### config.mk
export PLATFORM = asap7
export DESIGN_NAME = output_drain_buffer
export DESIGN_NICKNAME = d
export VERILOG_FILES = /design/src/rtl/output_drain_buffer.sv
export SDC_FILE = /design/constraint.sdc
export NUM_CORES = 2
export LEC_CHECK = 0
export ABC_AREA = 1
export BUFFER_PORTS_ARGS = -buffer_cell BUFx3_ASAP7_75t_R
export CAP_MARGIN = 40
export CELL_PAD_IN_SITES_DETAIL_PLACEMENT = 1
export CELL_PAD_IN_SITES_GLOBAL_PLACEMENT = 1
export CORE_MARGIN = 1.2
export CORE_UTILIZATION = 35
export CORNER = BC
export CTS_CLUSTER_DIAMETER = 30
export DETAILED_ROUTE_END_ITERATION = 8
export PLACE_DENSITY_LB_ADDON = 0.1
export SETUP_SLACK_MARGIN = 40.0
export SYNTH_ARGS = -nofsm -noshare
export SYNTH_HDL_FRONTEND = slang
export SYNTH_SLANG_ARGS = --single-unit
### constraint.sdc
# times in ps, capacitances in fF
create_clock -name clk -period 754 [get_ports clk]
set_input_delay 75.4 -clock clk [delete_from_list [all_inputs] [get_ports clk]]
set_output_delay 75.4 -clock clk [all_outputs]
set_load 1 [all_outputs]
### src/rtl/output_drain_buffer.sv
// output_drain_buffer
// Captures finished output pixels from the MAC datapath into a small show-ahead
// FIFO and drains them to a consumer over valid/ready. hold is an almost-full
// warning for the upstream issue logic. The block also tracks end-of-layer
// completion by tagging the final pixel of the layer.
module output_drain_buffer #(
    parameter int DATA_WIDTH         = 32,
    parameter int FIFO_DEPTH         = 8,
    parameter int HOLD_MARGIN        = 2,
    parameter int FEATURE_MAP_WIDTH  = 1024,
    parameter int FEATURE_MAP_HEIGHT = 1024,
    parameter int OUTPUT_NB_CHANNELS = 64
) (
    input  logic                          clk,
    input  logic                          arst_n_in,
    input  logic                          start,
    input  logic                          in_valid,
    input  logic [DATA_WIDTH-1:0]         in_data,
    input  logic [31:0]                   in_x,
    input  logic [31:0]                   in_y,
    input  logic [31:0]                   in_ch,
    output logic                          hold,
    output logic                          out_valid,
    input  logic                          out_ready,
    output logic [DATA_WIDTH-1:0]         out_data,
    output logic [31:0]                   out_x,
    output logic [31:0]                   out_y,
    output logic [31:0]                   out_ch,
    output logic                          out_last,
    output logic [$clog2(FIFO_DEPTH):0]   fill_level,
    output logic                          overflow,
    output logic                          done
);

    localparam int PW = $clog2(FIFO_DEPTH);
    localparam int CW = PW + 1;

    localparam logic [CW-1:0] DEPTH_C  = CW'(FIFO_DEPTH);
    localparam logic [CW-1:0] MARGIN_C = CW'(HOLD_MARGIN);
    localparam logic [31:0]   TOTAL    = 32'(FEATURE_MAP_WIDTH * FEATURE_MAP_HEIGHT * OUTPUT_NB_CHANNELS);

    typedef enum logic [1:0] {
        S_IDLE   = 2'd0,
        S_ACTIVE = 2'd1,
        S_DONE   = 2'd2
    } state_e;

    state_e                 state_q, state_d;
    logic [PW-1:0]          wr_ptr_q, wr_ptr_d;
    logic [PW-1:0]          rd_ptr_q, rd_ptr_d;
    logic [CW-1:0]          fill_q, fill_d;
    logic [31:0]            push_cnt_q, push_cnt_d;
    logic                   overflow_q, overflow_d;

    // Entry storage, one slot per FIFO position.
    logic [DATA_WIDTH-1:0]  data_mem_q [FIFO_DEPTH];
    logic [31:0]            x_mem_q    [FIFO_DEPTH];
    logic [31:0]            y_mem_q    [FIFO_DEPTH];
    logic [31:0]            ch_mem_q   [FIFO_DEPTH];
    logic [FIFO_DEPTH-1:0]  last_mem_q;

    logic                   pop_s;
    logic                   push_s;
    logic                   drop_s;
    logic                   start_ok_s;
    logic                   last_tag_s;

    // Handshake qualifiers. Push is allowed into a full FIFO when the head
    // leaves in the same cycle; otherwise a pixel arriving at full is dropped.
    assign out_valid  = (fill_q != {CW{1'b0}}) && (state_q != S_IDLE);
    assign pop_s      = out_valid && out_ready;
    assign push_s     = (state_q == S_ACTIVE) && in_valid && ((fill_q < DEPTH_C) || pop_s);
    assign drop_s     = (state_q == S_ACTIVE) && in_valid && (fill_q == DEPTH_C) && !pop_s;
    assign start_ok_s = start && (state_q != S_ACTIVE);
    assign last_tag_s = (push_cnt_q == (TOTAL - 32'd1));

    // Show-ahead head entry and status outputs.
    assign out_data   = data_mem_q[rd_ptr_q];
    assign out_x      = x_mem_q[rd_ptr_q];
    assign out_y      = y_mem_q[rd_ptr_q];
    assign out_ch     = ch_mem_q[rd_ptr_q];
    assign out_last   = last_mem_q[rd_ptr_q];
    assign fill_level = fill_q;
    assign overflow   = overflow_q;
    assign done       = (state_q == S_DONE);
    assign hold       = (state_q != S_IDLE) && ((DEPTH_C - fill_q) <= MARGIN_C);

    // Layer state machine: next-state decode.
    always_comb begin
        state_d = state_q;
        case (state_q)
            S_IDLE: begin
                if (start) begin
                    state_d = S_ACTIVE;
                end else begin
                    state_d = S_IDLE;
                end
            end
            S_ACTIVE: begin
                if (pop_s && out_last) begin
                    state_d = S_DONE;
                end else begin
                    state_d = S_ACTIVE;
                end
            end
            S_DONE: begin
                if (start) begin
                    state_d = S_ACTIVE;
                end else begin
                    state_d = S_DONE;
                end
            end
            default: begin
                state_d = S_IDLE;
            end
        endcase
    end

    // Pointer, occupancy, pixel counter and overflow next-state logic.
    always_comb begin
        wr_ptr_d   = wr_ptr_q;
        rd_ptr_d   = rd_ptr_q;
        fill_d     = fill_q;
        push_cnt_d = push_cnt_q;
        overflow_d = overflow_q;

        if (push_s) begin
            wr_ptr_d = wr_ptr_q + PW'(1'b1);
        end else begin
            wr_ptr_d = wr_ptr_q;
        end

        if (pop_s) begin
            rd_ptr_d = rd_ptr_q + PW'(1'b1);
        end else begin
            rd_ptr_d = rd_ptr_q;
        end

        case ({push_s, pop_s})
            2'b10:   fill_d = fill_q + CW'(1'b1);
            2'b01:   fill_d = fill_q - CW'(1'b1);
            default: fill_d = fill_q;
        endcase

        // push_cnt saturates at TOTAL so extra pixels never re-tag last.
        if (start_ok_s) begin
            push_cnt_d = 32'd0;
        end else if (push_s && (push_cnt_q != TOTAL)) begin
            push_cnt_d = push_cnt_q + 32'd1;
        end else begin
            push_cnt_d = push_cnt_q;
        end

        if (start_ok_s) begin
            overflow_d = 1'b0;
        end else if (drop_s) begin
            overflow_d = 1'b1;
        end else begin
            overflow_d = overflow_q;
        end
    end

    // Control state registers; reset empties the FIFO immediately.
    always_ff @(posedge clk or negedge arst_n_in) begin
        if (!arst_n_in) begin
            state_q    <= S_IDLE;
            wr_ptr_q   <= {PW{1'b0}};
            rd_ptr_q   <= {PW{1'b0}};
            fill_q     <= {CW{1'b0}};
            push_cnt_q <= 32'd0;
            overflow_q <= 1'b0;
        end else begin
            state_q    <= state_d;
            wr_ptr_q   <= wr_ptr_d;
            rd_ptr_q   <= rd_ptr_d;
            fill_q     <= fill_d;
            push_cnt_q <= push_cnt_d;
            overflow_q <= overflow_d;
        end
    end

    // Entry storage write; cleared on reset so the head reads as zero.
    always_ff @(posedge clk or negedge arst_n_in) begin
        if (!arst_n_in) begin
            for (int i = 0; i < FIFO_DEPTH; i++) begin
                data_mem_q[i] <= {DATA_WIDTH{1'b0}};
                x_mem_q[i]    <= 32'd0;
                y_mem_q[i]    <= 32'd0;
                ch_mem_q[i]   <= 32'd0;
            end
            last_mem_q <= {FIFO_DEPTH{1'b0}};
        end else if (push_s) begin
            data_mem_q[wr_ptr_q] <= in_data;
            x_mem_q[wr_ptr_q]    <= in_x;
            y_mem_q[wr_ptr_q]    <= in_y;
            ch_mem_q[wr_ptr_q]   <= in_ch;
            last_mem_q[wr_ptr_q] <= last_tag_s;
        end else begin
            last_mem_q <= last_mem_q;
        end
    end

endmodule

==> flow_metrics.env <==
export IMPL_status="finished clean"
export IMPL_first_global_vias=52790
export IMPL_fmaxAchievable_ghz=1.931
export IMPL_synth_seq_cells=1077
export IMPL_synth_main_ff_cell="DFFASRHQNx1"
export IMPL_crit_family="buffers and inverters"
export IMPL_firstDrtPassIters=4
export IMPL_setup_viol=0
export IMPL_r2r_slack_ps=324
export IMPL_synthToLayoutAreaGrowth_pct=12.23
export IMPL_initial_core_util_pct=35.21
export IMPL_multi_input_area_sq_um=350.4
export IMPL_max_slew_worst_pin_slew_ps=296.3
export IMPL_cp_required_ps=679
export IMPL_insertion_delay_ps=84
export IMPL_critPathArrivalTime_ps=443
export IMPL_grt_pass1_wl_um=31860
export IMPL_path_cells="BUFx6f > NOR2x2 > BUFx6f > AO221x1 > OA22x2 > BUFx3"
export IMPL_hpwl_um=12780
export IMPL_slew_limit_headroom_pct=7.420
export IMPL_vias_per_cell=7.520
export IMPL_grt_ovfl_total=0
export IMPL_via_count=57200
export IMPL_worst_ir_drop_vdd_mv=5.481
export IMPL_hold_viol=0
export IMPL_placementRows=181
export IMPL_ant_nets=0
export IMPL_grt_max_degree=103
export IMPL_post_cts_resized=0
export IMPL_synth_top_area_share_pct=48.39
export IMPL_grt_setup_unrepaired="no"
export IMPL_post_dp_cell_area_sq_um=910.6
export IMPL_finalMaxSlewViolations=0
export IMPL_clkTransAtPathRegs_ps=13
export IMPL_path_buf_inv=3
export IMPL_ios=270
export IMPL_wl_m3_um=10540
export IMPL_yosys_warnings=1
export IMPL_yosysTopAreaCell="DFFASRHQNx1"
export IMPL_regArea_sq_um=408.3
export IMPL_port_buffers=269
export IMPL_skew_ps=13.18
export IMPL_drive_gt1_share_pct=15.28
export IMPL_wire_per_inst_um=2.800
export IMPL_die_x_um=51.50
export IMPL_final_area_sq_um=947.0
export IMPL_m2_length_um=9191
export IMPL_powerDensity_nw_per_um2=12580
export IMPL_tns_ps=0
export IMPL_cts_buffer_depth=3
export IMPL_r2r_start="fill_level[3]$_DFFE_PN0P_"
export IMPL_synth_area_top_cells="DFFASRHQNx1, OAI21x1, NAND2x1, INVx1, OA21x2"
export IMPL_die_area_sq_um=2652
export IMPL_totalWireLength_um=21300
export IMPL_endpoint_kind="output pin"
export IMPL_min_period_ps=518.0
export IMPL_critPathMaxFanout=95
export IMPL_synth_cells=5977
export IMPL_hold_class="in2async"
export IMPL_die_h_um=51.50
export IMPL_cts_sinks=1077
export IMPL_dr_wl_m4_um=1171
export IMPL_avgSynthCellArea_sq_um=0.1412
export IMPL_post_route_util_pct=39.52
export IMPL_final_cell_mix="INVx1, NAND2x1, DFFASRHQNx1, TIEHIx1, OAI21x1"
export IMPL_async_flop_share_pct=100.0
export IMPL_n_fill_cell=14010
export IMPL_path_class="reg2out"
export IMPL_grtUsageTotal_pct=9.473
export IMPL_gp_congestion=0.5415
export IMPL_clockRootBuffer="BUFx16f"
export IMPL_core_sq_um=2396
export IMPL_layout_nets=7238
export IMPL_min_period_over_period_pct=68.70
export IMPL_slowest_stage="NOR2x2"
export IMPL_final_common_cell="INVx1"
export IMPL_cts_buffers=61
export IMPL_cts_tree="done"
export IMPL_htree_levels=2
export IMPL_r2r_cells=10
export IMPL_cap_viol_max_count=0
export IMPL_rr_endpoint="x_mem_q[19]$_DFFE_PN0P_"
export IMPL_leakage_nw=409.8
export IMPL_slowest_delay_ps=71
export IMPL_ys_seq_area_share_pct=48.39
export IMPL_startpoint="rd_ptr_q[0]$_DFFE_PN0P_"
export IMPL_post_route_drc_count=0
export IMPL_synthesis_area_sq_um=843.8
export IMPL_first_iter_violations=1158
export IMPL_yosysUniqueCellTypes=30
export IMPL_startpoint_type="flip-flop"
export IMPL_cpMostUsedCell="BUFx6f"
export IMPL_num_antenna_cells=0
per-layer routing:
metal  global-route usage (%)  part of all wire, %  up-vias
M3                      19.80                   49     2127
M1                          -                    -    20240
M6                          0                    0        0
M7                          0                    0        -
M2                      23.91                   43    34570
M4                      1.164                  5.5      266
M5                      1.246                  1.9        0
worst reg2reg max path: stages (launching register included):
cell         delay, ps
DFFASRHQNx1         54
AND2x2              25
AOI22x1             16
NAND2x2             22
NAND2x2             18
NAND2x2             17
NOR2x2              35
NAND2x2             47
BUFx6f              63
NAND2x1            105
OAI21x1             12
worst max path at each step:
stage	to	slack, ps	depth (start not counted)
CTS	out_x[0]	199	7
global route	out_x[13]	211	6
finish	out_x[13]	236	6
floorplan	out_ch[22]	483	7
global placement	out_x[0]	298	7
detailed placement	out_x[0]	301	7
registers in the layout, summed over array words and instances, names as in the netlist:
signal and flops:
data_mem_q 256, state_q 2, last_mem_q 8, overflow 1, rd_ptr_q 3, push_cnt_q 32, x_mem_q 256, fill_level 4
wr_ptr_q 3, y_mem_q 256, ch_mem_q 256
logic make-up after synthesis:
logic type	after synthesis	synth area share, %
flip-flops	1077	48.39
XOR/XNOR	14	0.2661
AND/OR/NAND/NOR	1255	13.25
buffers and inverters	1616	10.09
AO/OA/AOI/OAI	2013	27.97
other	1	0.005184
adder cells (fa/ha/maj)	1	0.02419
repair_timing:
item	4_1_cts	5_1_grt
hold endpoints to repair	40	0
setup buffers	0	0
hold buffers	3	0
power by group:
part | leakage (nW) | total [mW] | internal [mW] | switching, mW
clock network | 34.6 | 2.14 | 1.32 | 0.820
registers | 120 | 3.79 | 3.43 | 0.353
logic | 255 | 5.99 | 2.64 | 3.34
total | 410 | 11.9 | 7.40 | 4.52
cell type report:
class,instances,area share [%]
Tap cell,453,1.395
Multi-Input combinational cell,3283,37.00
Timing Repair Buffer,392,4.248
Tie cell,1077,4.975
Clock buffer,100,3.509
Inverter,1212,5.606
Clock inverter,13,0.1493
Sequential cell,1077,43.11
synth_stat cells (26+ instances only):
cell type and count:
NAND2x1 1101, AOI21x1 55, OA22x2 112, BUFx2 297, AND3x1 26, AO21x1 111, BUFx3 68, AO221x1 239
INVx1 1212, BUFx4f 39, DFFASRHQNx1 1077, OA21x2 404, NOR2x1 60, OAI21x1 1070
stage by stage:
step | hold slack [ps] | power, mW | setup WS [ps] | std cells
detailed placement | 44.44 | 9.846 | 300.6 | 7486
CTS | 1.079 | 12.00 | 198.5 | 7602
finish | 16.48 | 11.91 | 236.0 | 7607
global placement | 43.47 | 9.800 | 298.1 | 7475
floorplan | 41.88 | 8.595 | 482.8 | 7053
global route | 8.974 | 12.41 | 211.0 | 7607
(Power assumes the default switching activity.)
